[config.mk]
export PLATFORM = asap7
export DESIGN_NAME = pc_stack_unit
export DESIGN_NICKNAME = d
export VERILOG_FILES = /design/src/rtl/pc_stack_unit.sv
export SDC_FILE = /design/constraint.sdc
export NUM_CORES = 1
export LEC_CHECK = 0
export BUFFER_PORTS_ARGS = -buffer_cell BUFx4_ASAP7_75t_R
export CORE_MARGIN = 2
export CORE_UTILIZATION = 55
export CORNER = BC
export DETAILED_ROUTE_END_ITERATION = 8
export MAX_ROUTING_LAYER = M5
export PLACE_DENSITY = 0.78
export REMOVE_ABC_BUFFERS = 1
export SLEW_MARGIN = 15
export SYNTH_ARGS = -nofsm -noshare
export SYNTH_HDL_FRONTEND = slang
export SYNTH_SLANG_ARGS = --single-unit
[constraint.sdc]
# times in ps, capacitances in fF
create_clock -name clk -period 285 [get_ports clk]
set_clock_uncertainty 15 [all_clocks]
set_input_delay 42.75 -clock clk [delete_from_list [all_inputs] [get_ports clk]]
set_output_delay 42.75 -clock clk [all_outputs]
set_load 10 [all_outputs]
[src/rtl/pc_stack_unit.sv]
// pc_stack_unit: program counter with a hardware return-address stack.
// Selects increment, branch, call (push) or return (pop) each cycle.
module pc_stack_unit #(
  parameter int AW         = 9,
  parameter int DEPTH      = 8,
  parameter int RESET_ADDR = 0
) (
  input  logic                       clk,
  input  logic                       rst,
  input  logic                       stall,
  input  logic                       br_en,
  input  logic [AW-1:0]              br_target,
  input  logic                       call_en,
  input  logic [AW-1:0]              call_target,
  input  logic                       ret_en,
  output logic [AW-1:0]              pc_out,
  output logic [$clog2(DEPTH+1)-1:0] stk_count,
  output logic                       stk_full,
  output logic                       stk_empty,
  output logic                       stk_err
);

  localparam int CW = $clog2(DEPTH + 1);
  localparam int PW = $clog2(DEPTH);

  localparam logic [CW-1:0] FULL_CNT = CW'(DEPTH);
  localparam logic [AW-1:0] RST_PC   = AW'(RESET_ADDR);

  logic [AW-1:0] mem [DEPTH];

  logic [AW-1:0] pc_inc;
  logic [AW-1:0] pc_nxt;
  logic [AW-1:0] top;
  logic [CW-1:0] cnt_nxt;
  logic [PW-1:0] wr_idx;
  logic [PW-1:0] rd_idx;
  logic          err_nxt;
  logic          push;

  logic sel_ret;
  logic sel_call;
  logic sel_br;
  logic sel_inc;

  assign pc_inc = pc_out + AW'(1);

  // Slot above the top is the push slot; top entry sits one below it.
  assign wr_idx = PW'(stk_count);
  assign rd_idx = PW'(stk_count - CW'(1));
  assign top    = mem[rd_idx];

  assign stk_full  = (stk_count == FULL_CNT);
  assign stk_empty = (stk_count == '0);

  // One-hot request select: stall > ret > call > br > increment.
  assign sel_ret  = ~stall & ret_en;
  assign sel_call = ~stall & ~ret_en & call_en;
  assign sel_br   = ~stall & ~ret_en & ~call_en & br_en;
  assign sel_inc  = ~stall & ~ret_en & ~call_en & ~br_en;

  // A call on a full stack still jumps but drops its return address.
  assign push = sel_call & ~stk_full;

  // Next PC, stack depth and error flag from the selected request.
  always_comb begin
    pc_nxt  = pc_out;
    cnt_nxt = stk_count;
    err_nxt = stk_err;
    unique case (1'b1)
      sel_ret: begin
        if (stk_empty) begin
          pc_nxt  = pc_inc;
          err_nxt = 1'b1;
        end else begin
          pc_nxt  = top;
          cnt_nxt = stk_count - CW'(1);
        end
      end
      sel_call: begin
        pc_nxt = call_target;
        if (stk_full) begin
          err_nxt = 1'b1;
        end else begin
          cnt_nxt = stk_count + CW'(1);
        end
      end
      sel_br: begin
        pc_nxt = br_target;
      end
      sel_inc: begin
        pc_nxt = pc_inc;
      end
      default: begin
        pc_nxt = pc_out;
      end
    endcase
  end

  // PC, depth and sticky error registers.
  always_ff @(posedge clk or posedge rst) begin
    if (rst) begin
      pc_out    <= RST_PC;
      stk_count <= '0;
      stk_err   <= 1'b0;
    end else begin
      pc_out    <= pc_nxt;
      stk_count <= cnt_nxt;
      stk_err   <= err_nxt;
    end
  end

  // Return-address storage; contents are don't-care after reset.
  always_ff @(posedge clk) begin
    if (push) begin
      mem[wr_idx] <= pc_inc;
    end
  end

endmodule

### After elaboration in Yosys (flattened, before gate mapping)

Memory sizes are Yosys's and may differ from the RTL's.
Cells that the tools add are included.

* bits in registers: 14
* RAM bits: 72
* logic and storage cells: 39
* memories: 1

Memory list
* mem: depth 8, bits a word 9, rd ports 1, clocked after Yosys merged registers in 0, write ports 1, RTL line 29 `logic [AW-1:0] mem [DEPTH];`

* add/subtract/negate cells: 3
* equality and inequality tests: 5
* muxes and demuxes: 10
* bitwise logic cells: 12
* reductions and logical operators: 5

Operator list (number)
* 9-bit one-hot mux with 4 select lines: 1
* 9-bit by 1-bit adder with 9-bit output (second input constant): 1
* 9-bit 2-to-1 mux: 1
* 4-bit 2-to-1 mux: 2
* 2-bit inequality test (second input constant): 4
* 4-bit one-hot mux with 2 select lines: 1
* 1-bit AND: 7
* 3-bit AND reduction: 2
* 1-bit NOT: 5
* 4-bit by 1-bit adder with 4-bit output (second input constant): 1
* 4-bit == test (second input constant): 1
* 4-bit logical NOT: 1
* 1-bit 2-to-1 mux: 4
* 4-bit nonzero test: 1
* 4-bit by 1-bit subtractor with 4-bit output (second input constant): 1
* 1-bit one-hot mux with 2 select lines: 1
* 2-bit nonzero test: 1

### Depth between registers and ports, before layout

Gate-level depths: netlist of run 1.

* depth in word-level cells: 6
* gate-level depth with buffers: 9

### Worst setup path after synthesis of run 1

OpenSTA, ideal clock, no wires.

* kind: reg-to-reg
* from: register stk_count[2]
* to: memory mem[3][8]
* setup time: 15.2 ps
* arrival time: 201.0 ps
* required time: 254.8 ps
* slack: 53.8 ps
* cell stages (with the launch flop): 8
* path buffers: 3
* cell sequence: DFFASRHQNx1 > BUFx3 > INVx1 > OR4x1 > BUFx2 > BUFx2 > NAND2x1 > OA21x2

* longest elaborated chain between the ends: 5

Ends and longest elaborated chain
* start, declared: RTL line 17 `output logic [$clog2(DEPTH+1)-1:0] stk_count,`
* start signal, assigned: RTL line 107 `stk_count <= cnt_nxt;`
* 4-bit == test: RTL line 52 `assign stk_full = (stk_count == FULL_CNT);`
* 1-bit NOT: RTL line 62 `assign push = sel_call & ~stk_full;`
* 1-bit AND: RTL line 62
* 1-bit 2-to-1 mux: RTL line 114 `if (push) begin`
* 1-bit 2-to-1 mux (not written as such): RTL line 115 `mem[wr_idx] <= pc_inc;`
* end, declared: RTL line 29

Several ways; a longest one is shown, not always the timed one.

### Worst setup path after layout of run 1

* from: register stk_count[0]
* to: output stk_empty

* longest elaborated chain between the ends: 1

Ends and longest elaborated chain
* 4-bit logical NOT: RTL line 53 `assign stk_empty = (stk_count == '0);`
* end, declared: RTL line 19 `output logic stk_empty,`

Every way passes these cells.

==> summary.md, run 1 <==
The die covers 227 sq um. Summed over all cells, the static leakage comes to 46.3 nW. The total count of hold-check failures in the final report is 0, and the placeable core area is 118 sq um.

The mean area per synthesized cell came out at 0.125 sq um. Of all nets on the critical path, the largest fanout is 15. The run gives 0 as the count of buffers added by post-CTS timing repair for setup. The detailed router put a total of 571 um of wire on M2. Worst min-delay path category: input port to async pin. The die width came out at 15.1 um. By count the netlist is led by NAND2x1 (105), DFFHQNx1 (72), OA21x2 (64). The number of top-level pins came out at 40. The share of the yosys chip area belonging to registers is 39.1%. The layout overhead on the synthesized area was 11.2%; the count of antenna diodes in the layout was 0. The initial cell density of the core came out at 56.8%. The post-synthesis sequential element count was 86.

The share of synthesized area in the top cell type comes to 31.2%. In the routed design, unresolved DRC markers number 0. Across the run, the number of max-cap violations was 0. The average vias per placed instance came out at 7.17.

By instance count, the leading cell after synthesis is NAND2x1. Hold repair after CTS inserted 0 buffers. For the maximum clock path buffer count, the log shows 2. After detailed routing, the average wire length per cell comes to 2.03 um. For the clock latency reported for the late side of the worst-skew pair, the log shows 49 ps. The final layout contains 603 nets. The slew at the pin closest to its max-slew limit came out at 96.5 ps. The signal on the critical path passes through AND3x2 -> NAND2x1 -> INVx2 -> BUFx4. Setup violations remaining at the end of the flow were counted as 0. The synthesized netlist devotes 24.7% of its cell area to compound gates. The logs give 2 for the detailed-routing iteration count for the pre-antenna-repair pass and 0 for the number of routed nets with antenna violations. The tightest hold path in the finished design has a slack of 1.42 ps. The number of DRC violations after detailed-routing iteration 0 is 138. Entering global routing, the biggest net connects 56 pins. The tools report the wire length on M4 as 103 um. The tools report the arrival time of data at the critical path endpoint as 212 ps. The cell chosen for the clock root is BUFx4. The run gives 4762 as the total via count in the routed design. The logs give 1350 um for the aggregate routed wire length and 3 for the total number of H-tree levels. The number of warning messages in the yosys log is 1. The TritonCTS buffer count was 9; the number of input and output port buffers inserted was 39. The die span in y came out at 15.1 um. For the half-perimeter wire length after placement, the log shows 979 um. After synthesis, the cell types taking the most area are DFFHQNx1 (31%), NAND2x1 (14%), OA21x2 (9.7%). Count of unique library cells instantiated by Yosys: 32. Setup repair after global routing left no endpoint under its margin. The logs give 3.71 GHz for the achievable frequency and 40 for the number of rows in the core area. The run gives 9.40% as the global router's overall resource usage. For this design, the slowest cell found on the critical path is DFFASRHQNx1. After synthesis the cells add up to 67.3 sq um.

STA classifies the critical path endpoint as an output pin. The tools report the number of gates resized after cts as 0. Type of the worst setup path: flip-flop to output pin.

For the number of global-route vias before repair, the log shows 4333. The dominant combinational cell family by area after synthesis was simple AND/OR/NAND/NOR gates. Headroom to the max-slew limit came out at 69.8%. The final number of max-transition violations was 0; the worst path required time was 227 ps. Cells with a size suffix above 1 make up 36.1% of the layout.

The ratio of final minimum period to clock period came out at 94.7%. The design draws 2.84 mW. After Yosys synthesis, and, or, nand and nor cells account for 25.2% of the synthesized area.

The congestion estimate from routability-driven global placement came to 0.618. The tools report the peak supply drop as 17.2 mV. The clock net in this run drives a total of 86 sinks. For this design the ratio of total power to cell area is 37900 nW/um^2. For this run the aggregate overflow at the end of global routing stands at 0.

The first global-routing pass estimated 2180 um of wire. The detailed-routed wire length on M3 is 645 um, and the delay contributed by the slowest stage of the critical path is 51 ps. Of the total synthesized cell area, the portion taken by full adders, half adders and majority gates is 0%. Fraction of synthesized cell area in xor and xnor cells: 2.66%.

Clock-pin slew was measured on the worst setup and hold paths at 21 ps. For this run, asynchronously set or reset flops after synthesis account for 16.3%. TritonCTS built the clock tree. The largest area contributor in the synthesized netlist was DFFHQNx1. The type of origin of the critical path is a flip-flop. Top flip-flop cell by instance count after synthesis: DFFHQNx1.

After technology mapping, the gate count stands at 539. The worst path needs 270 ps of the cycle, external delays included. The flow ran to the end, and the final reports show no timing, DRC or antenna violations.
==> per-layer routing <==
layer	vias to the layer above	GRT usage (%)	part of all wire, %
M3	246	14.3	48
M2	2621	17.2	42
M1	1867	-	-
M5	0	1.74	2.1
M7	-	-	0
M6	0	-	0
M4	28	1.76	7.6
==> power by group <==
group          switching [mW]  total [mW]  internal, mW
Combinational           0.754        1.48         0.731
Sequential              0.175        1.01         0.837
Clock                   0.166       0.339         0.173
==> worst paths after layout <==
kind	to	from	cells after the start	slack, ps
worst max-delay path	stk_empty	stk_count[0]	4	15
worst min-delay path	pc_out[0]	rst	2	1
worst max register to register	pc_out[1]	stk_count[1]	7	22
worst min register to register	stk_err	stk_err	1	23
max in group asynchronous	stk_count[0]	rst	2	232
min in group clk	pc_out[3]	call_target[3]	3	20
==> cells by family (layout without fill, tap and decap cells) <==
logic type	Yosys count	count (layout)
and+or+nand+nor	190	190
other	1	14
AOI/OAI and AO/OA	154	154
DFF	86	86
buffers and inverters	97	129
xor gates and xnor gates	11	11
==> critical path: cells and delay by family, from the launching register on <==
kind	cells	cell delay, ps
buffers and inverters	2	63
flip-flops	1	51
AND/OR/NAND/NOR	2	46
==> sequential cells by signal, indices dropped and copies added, names as in the netlist <==
name / flops
stk_count: 4
pc_out: 9
mem: 72
stk_err: 1
==> placed cells by master (no fill, tap or decap), types with 2 or more instances in the layout <==
cell / n
NAND2x1: 105
DFFHQNx1: 72
OA21x2: 64
INVx1: 56
BUFx4: 48
OA211x2: 43
AO21x1: 31
OR3x1: 25
AND2x2: 15
DFFASRHQNx1: 14
TIEHIx1: 14
BUFx3: 14
NOR2x1: 13
AND3x1: 13
OR4x1: 12
XNOR2x2: 8
AO32x1: 5
OAI21x1: 4
OR2x2: 3
BUFx6f: 3
AOI21x1: 2
XNOR2x1: 2
AO31x2: 2
OR5x1: 2
BUFx4f: 2
==> cell type report <==
cell class              instances  area [sq um]
clock inverters                 2         0.219
tie cells                      14         0.612
repair buffers                 56          5.64
flip-flops and latches         86          26.3
multi-input cells             355          35.3
clock buffers                  14          1.90
inverters                      57          2.51
fillers                       617          43.6
well taps                      80          2.33
==> per-stage QoR <==
stage / TNS [ps] / setup WS, ps / utilization [%] / cell area, sq um / cells
after floorplan: -11320 / -179 / - / 64.7 / 512
after global placement: 0 / 47.9 / 61.4 / 72.7 / 648
after detailed placement: 0 / 43.8 / 61.4 / 72.7 / 648
after CTS: 0 / 17.6 / 63.2 / 74.8 / 664
after global routing: 0 / 8.95 / 63.2 / 74.8 / 664
final: 0 / 15.2 / 63.2 / 74.8 / 664
Note: power is estimated with default switching activity, not from simulation.
==> inputs of run 2 (changes only) <==
- RECOVER_POWER: unset -> 100
- SLEW_MARGIN: 15 -> 40
==> run 2 against run 1 <==
Wire length decreased by 0.15%. Non-clock buffer count unchanged. Sequential power hardly changed. Die area stayed put. Combinational power about the same. Final cell count is the same. Core utilization down 0.58 points. Setup slack got worse by 1.1 ps. Critical path type unchanged.
==> summary.md, run 2 (same netlist as run 1, synthesis figures left out) <==
Detailed-route DRC error count: 0 (unchanged). Series of cell instances along the critical path: AND3x1 -> NAND2x1 -> INVx2 -> BUFx4 (was AND3x2 -> NAND2x1 -> INVx2 -> BUFx4). The die width is 15.1 um (unchanged). The tools report the detailed-routing iteration count for the pre-antenna-repair pass as 4 (was 2). The most common library cell in the layout ignoring fill and taps is NAND2x1 (unchanged).

For the portion of total power attributed to combinational logic, the log shows 51.9% (was 52.3%). The count of antenna diodes in the layout came out at 0 (unchanged). The average vias per placed instance was 7.07 (was 7.17).

The routability congestion estimate came out at 0.618 (unchanged). The type of origin of the critical path is a flip-flop (unchanged). Setup repair after global routing left no endpoint under its margin. The TritonCTS sink count is 86 (unchanged), and the switching share of power is 39.0% (was 38.6%).

Cell chosen for the clock root: BUFx4 (unchanged). The logs give 603 (unchanged) for the final net count and 9 (unchanged) for the TritonCTS buffer count. The clock period minus final worst setup slack works out to 271 ps (was 270 ps). The worst min-delay path category is input port to async pin (unchanged). The flow ran to the end, and the final reports show no timing, DRC or antenna violations. The flip-flop count of the largest register after layout was 72 (unchanged); the number of setup violations in the final report was 0 (unchanged). The number of buffers and inverters on the critical path is 2 (unchanged), and the total number of H-tree levels is 3 (unchanged). The maximum clock path buffer count was 2 (unchanged); the number of global-route vias before repair was 4333 (unchanged).

The tools report the count of placed standard cells in the final layout, fillers left out as 664 (unchanged). The worst path required time was 227 ps (about the same); the count of placed standard cells including taps was 648 (unchanged). The top fanout value on the critical path works out to 15 (unchanged). The number of input and output port buffers inserted is 39 (unchanged).

The logs give 40 (unchanged) for the number of rows in the core area and 56 (unchanged) for the maximum number of pins on one net before global-route repair. Die span in y: 15.1 um (unchanged). The register ranked first by flip-flop count was mem (unchanged).

Critical path's slowest cell: DFFASRHQNx1 (unchanged). The switching power total is 1.09 mW (was 1.10 mW). Most frequent cells in the layout: NAND2x1 (105), DFFHQNx1 (72), OA21x2 (64), INVx1 (56), OA211x2 (43) (was NAND2x1 (105), DFFHQNx1 (72), OA21x2 (64), INVx1 (56), BUFx4 (48)).

The category of the worst setup path capture point was an output pin (unchanged). The achievable frequency was 3.69 GHz (was 3.71 GHz). The peak supply drop came out at 16.8 mV (was 17.2 mV).

The initial cell density of the core was 56.8% (unchanged); the share of total power in the clock network was 12.1% (was 11.9%). The logs give 0 (unchanged) for the number of routed nets with antenna violations and 142 (was 138) for the number of DRC violations after detailed-routing iteration 0. The average wire per cell in the routed design came out at 2.03 um (about the same). For the global router's overall resource usage, the log shows 9.40% (unchanged). The placeable core area is 118 sq um (unchanged).

The run gives 0 (unchanged) as the count of maximum capacitance violations. The half-perimeter wire length after placement came out at 979 um (unchanged). Arrival time of data at the critical path endpoint: 213 ps (was 212 ps). The final number of max-transition violations came out at 0 (unchanged).

The ratio of total power to cell area came out at 37900 nW/um^2 (about the same). Slew at the pin closest to its max-slew limit: 95.8 ps (was 96.5 ps). The number of cell instances on the worst register-to-register path is 6 (was 7), and the total congestion overflow after global routing is 0 (unchanged). TritonCTS built the clock tree. The number of gates resized after cts was 0 (unchanged); the ratio of cells with drive above 1 in the final layout was 36.0% (was 36.1%). The normalized max-slew margin is 70.1% (was 69.8%). The layout overhead on the synthesized area works out to 10.2% (was 11.2%).

The clock slew at the register clock pins of the worst setup and hold paths works out to 21 ps (about the same). The tools report the proportion of power drawn by flip-flops and latches as 36.0% (was 35.7%). The final total power is 2.81 mW (was 2.84 mW).

The cell depth of the worst setup path came out at 4 (unchanged). The count of buffers added by post-CTS timing repair for setup is 0 (unchanged), and the total count of hold-check failures in the final report is 0 (unchanged). The tools report the worst setup slack for register-to-register paths as 16 ps (was 22 ps).

The internal power of the cells is 1.71 mW (was 1.74 mW), and the aggregate routed wire length is 1350 um (about the same). The ratio of final minimum period to clock period works out to 95.1% (was 94.7%). The die footprint is 227 sq um (unchanged), and the delay contributed by the slowest stage of the critical path is 50 ps (was 51 ps). The type of the worst setup path was flip-flop to output pin (unchanged). The leakage power of the design is 45.0 nW (was 46.3 nW).

The number of top-level pins was 40 (unchanged); the post-cts hold buffer count was 0 (unchanged). Largest registers ranked by flip-flop count: mem x72, pc_out x9, stk_count x4 (unchanged). The kind of cell with the highest combined delay on the critical path was buffers and inverters (unchanged). The final core area utilization is 62.6% (was 63.2%), and the clock latency reported for the late side of the worst-skew pair is 49 ps (about the same).

The total via count in the routed design is 4693 (was 4762), and the global-route wire length before repair is 2180 um (unchanged). Number of fill cells in the layout: 632 (was 617).
-- run 2: area by class of cell --
| class | instances | area, sq um | area share [%] |
|---|---|---|---|
| sequential | 86 | 26.3 | 35.5 |
| clock inverter | 2 | 0.219 | 0.295 |
| inverter | 57 | 2.51 | 3.38 |
| tap | 80 | 2.33 | 3.15 |
| tie | 14 | 0.612 | 0.826 |
| timing repair buffer | 56 | 4.97 | 6.70 |
| multi-input combinational | 355 | 35.3 | 47.6 |
| clock buffer | 14 | 1.90 | 2.56 |
-- run 2: per-stage QoR --
step                      worst slack (ps)  hold WS [ps]  TNS [ps]  cell area (sq um)
after CTS                             17.6          2.87         0               74.8
after detailed placement              43.8          23.1         0               72.7
after floorplan                       -179          20.8    -11320               64.7
final                                 14.0          2.67         0               74.2
after global routing                  6.82          2.03         0               74.2
after global placement                47.9          22.0         0               72.7
-- run 2: worst paths after layout --
check | from | end
max | stk_count[0] | stk_empty
min | rst | pc_out[3]
max reg2reg | stk_count[1] | mem[6][8]
min reg2reg | stk_err | stk_err
max in group asynchronous | rst | stk_count[0]
min in group clk | call_target[3] | pc_out[3]
-- run 2: power by group through the flow --
| stage | registers [mW] | clock network, mW | logic (mW) |
|---|---|---|---|
| floorplan | 1.11 | 0 | 1.16 |
| global placement | 1.03 | 0 | 1.47 |
| detailed placement | 1.03 | 0 | 1.47 |
| CTS | 1.01 | 0.340 | 1.48 |
| global route | 1.03 | 0.353 | 1.52 |
| finish | 1.01 | 0.339 | 1.46 |
-- run 2: per-layer routing --
metal | wire (um) | GRT usage, % | up-vias
M7 | 0 | - | -
M6 | 0 | - | 0
M5 | 29 | 1.74 | 0
M4 | 109 | 1.76 | 25
M3 | 645 | 14.3 | 249
M2 | 563 | 17.2 | 2552
M1 | - | - | 1867
==> inputs of run 3 (changes only) <==
- CORE_UTILIZATION: 55 -> 45
- PLACE_DENSITY: 0.78 -> 0.67
- clock period: 285 -> 310 ps (I/O delays scaled with it)
==> run 3 against run 2 <==
Via count rose by 0.55%. First-iteration DRC count shrank 23%. Wire length grew 4.4%. Die area is 16% higher. Critical path depth unchanged. Clock power up 2%. Sequential power is 7% lower. Final cell count rose by 0.75%. Combinational power fell by 9.6%. Largest power group unchanged. Design area is 0.26% higher. Clock-buffer cell count up 2. Global-route usage fell by 0.90 points.
==> summary.md, run 3 (same netlist as run 1, synthesis figures left out) <==
The run finished with clean final reports. The endpoint of the worst register-to-register path is pc_out[5] (was mem[6][8]). The run gives 0 (unchanged) as the total congestion overflow after global routing. Peak supply drop: 7.30 mV (was 16.8 mV).

The tools report the number of fill cells in the layout as 780 (was 632). The cell chosen for the clock root was BUFx4 (unchanged). The ratio of cells with drive above 1 in the final layout came out at 35.6% (was 36.0%).

The tools report the die footprint as 263 sq um (was 227 sq um). The run gives 0 (unchanged) as the count of antenna diodes in the layout. Number of cell instances on the worst register-to-register path: 7 (was 6). The tools report the worst setup slack for register-to-register paths as 18 ps (was 16 ps).

The tools report the arrival time of data at the critical path endpoint as 232 ps (was 213 ps). For the final net count, the log shows 600 (was 603). End of the critical path: stk_empty (unchanged). The tools report the half-perimeter wire length after placement as 1010 um (was 979 um). The detailed-routed wire length on M3 came out at 650 um (was 645 um). The highest routing layer actually used was M5 (unchanged). The tools report the clock latency reported for the late side of the worst-skew pair as 48 ps (was 49 ps). For the placeable core area, the log shows 144 sq um (was 118 sq um).

The run gives 0 (unchanged) as the number of setup violations in the final report. Series of cell instances along the critical path: AND3x1 -> NAND2x1 -> INVx2 -> BUFx4 (unchanged). Die width: 16.2 um (was 15.1 um). The top fanout value on the critical path is 15 (unchanged).

For the detailed-route DRC error count, the log shows 0 (unchanged). The tools report the TritonCTS buffer count as 9 (unchanged). The start of the worst register-to-register path is stk_count[1] (unchanged). The normalized max-slew margin was 58.4% (was 70.1%); the TritonCTS sink count was 86 (unchanged). The kind of cell with the highest combined delay on the critical path is buffers and inverters (unchanged). The clock slew at the register clock pins of the worst setup and hold paths was 20 ps (was 21 ps); the count of placed standard cells in the final layout, fillers left out was 669 (was 664). Setup repair after global routing left no endpoint under its margin. The layout overhead on the synthesized area came out at 10.5% (was 10.2%).

The register ranked first by flip-flop count was mem (unchanged). The critical path's slowest cell is DFFASRHQNx1 (unchanged). The tools report the count of placed standard cells including taps as 653 (was 648). The total count of hold-check failures in the final report was 0 (unchanged); the average vias per placed instance was 7.05 (was 7.07). Clock period minus final worst setup slack: 293 ps.

The number of top-level pins was 40 (unchanged); the initial cell density of the core was 46.6% (was 56.8%). Cell depth of the worst setup path: 4 (unchanged). Most frequent cells in the layout: NAND2x1 (105), DFFHQNx1 (72), OA21x2 (64), INVx1 (56), OA211x2 (43) (unchanged). The run gives 4 (unchanged) as the detailed-routing iteration count for the pre-antenna-repair pass.

Largest registers ranked by flip-flop count: mem x72, pc_out x9, stk_count x4 (unchanged). The total number of H-tree levels was 3 (unchanged); the leakage power of the design was 45.0 nW (about the same). The maximum number of pins on one net before global-route repair was 53 (was 56).

The routability congestion estimate came out at 0.616 (was 0.618). The run gives 0 (unchanged) as the count of maximum capacitance violations. The tools report the global router's overall resource usage as 8.50% (was 9.40%). The number of routed nets with antenna violations is 0 (unchanged).

For the final number of max-transition violations, the log shows 0 (unchanged). The number of global-route vias before repair came out at 4139 (was 4333). Wire length on M4: 103 um (was 109 um).

The slew at the pin closest to its max-slew limit is 133 ps (was 95.8 ps), and the ratio of total power to cell area is 35100 nW/um^2 (was 37900 nW/um^2). The ratio of final minimum period to clock period is 94.6%, and the total via count in the routed design is 4719 (was 4693). The maximum clock path buffer count is 2 (unchanged), and the number of input and output port buffers inserted is 39 (unchanged). The type of the worst setup path is flip-flop to output pin (unchanged). Delay contributed by the slowest stage of the critical path: 64 ps (was 50 ps).

The average wire per cell in the routed design is 2.10 um (was 2.03 um). The worst hold slack is 4.73 ps (was 2.67 ps). The M2 layer wirelength in the final routing came out at 602 um (was 563 um).

Critical path startpoint: stk_count[0] (unchanged). The number of buffers and inverters on the critical path was 2 (unchanged). The die span in y works out to 16.2 um (was 15.1 um).

The category of the worst setup path capture point is an output pin (unchanged). The worst min-delay path category is input port to async pin (unchanged). The flip-flop count of the largest register after layout came out at 72 (unchanged). The worst path required time was 249 ps (was 227 ps); the number of DRC violations after detailed-routing iteration 0 was 109 (was 142). The achievable frequency is 3.41 GHz, and the count of buffers added by post-CTS timing repair for setup is 0 (unchanged). The number of rows in the core area was 44 (was 40). The most common library cell in the layout ignoring fill and taps was NAND2x1 (unchanged). Post-cts hold buffer count: 0 (unchanged).

The run gives 0 (unchanged) as the number of gates resized after cts. For the global-route wire length before repair, the log shows 2210 um (was 2180 um). TritonCTS built the clock tree. The tools report the type of origin of the critical path as a flip-flop (unchanged).

The aggregate routed wire length came out at 1410 um (was 1350 um).
## run 3: stage by stage
stage	setup TNS, ps	power (mW)	setup WS (ps)	area (sq um)	util [%]
3_5_place_dp	0	2.30	42.7	72.7	50.4
3_3_place_gp	0	2.30	47.7	72.7	50.4
2_1_floorplan	-9106	2.09	-154	64.7	-
6_report	0	2.61	16.9	74.3	51.5
4_1_cts	0	2.64	16.8	75.1	52.0
5_1_grt	0	2.69	8.18	74.3	51.5
## run 3: how the worst min path moves through the flow
| stage | startpoint | endpoint | slack [ps] | depth (start not counted) |
|---|---|---|---|---|
| floorplan | stk_err | stk_err | 21 | 1 |
| global placement | stk_err | stk_err | 22 | 1 |
| detailed placement | stk_err | stk_err | 23 | 1 |
| CTS | rst | pc_out[1] | 4 | 2 |
| global route | rst | stk_err | 5 | 2 |
| finish | rst | stk_err | 5 | 2 |
## run 3: routing by layer
| layer | GRT usage (%) | up-vias |
|---|---|---|
| M1 | - | 1862 |
| M2 | 15.9 | 2635 |
| M3 | 12.0 | 191 |
| M4 | 1.43 | 31 |
| M5 | 2.51 | 0 |
| M6 | - | 0 |
| M7 | - | - |
## run 3: where the power goes
| part | leakage [nW] | switching, mW | total, mW | internal, mW |
|---|---|---|---|---|
| sequential | 11.7 | 0.170 | 0.940 | 0.770 |
| combinational | 31.2 | 0.680 | 1.32 | 0.639 |
| clock | 2.10 | 0.144 | 0.347 | 0.203 |
| total | 45.0 | 0.994 | 2.61 | 1.61 |
## run 3: layout make-up
class                           count  area, sq um  share of cell area [%]
Timing Repair Buffer               53         4.62                    6.22
Tap cell                           88         2.57                    3.45
Multi-Input combinational cell    355         35.3                    47.5
Clock buffer                       16         2.42                    3.26
Inverter                           57         2.51                    3.37
Tie cell                           14        0.612                   0.824
Sequential cell                    86         26.3                    35.4
## run 3: worst register-to-register path, stage by stage, from the launching register on
cell and delay, ps:
DFFASRHQNx1 45, BUFx2 47, BUFx3 61, NAND2x1 25
OA211x2 29, OR5x1 32, AND2x2 17, AO32x1 20
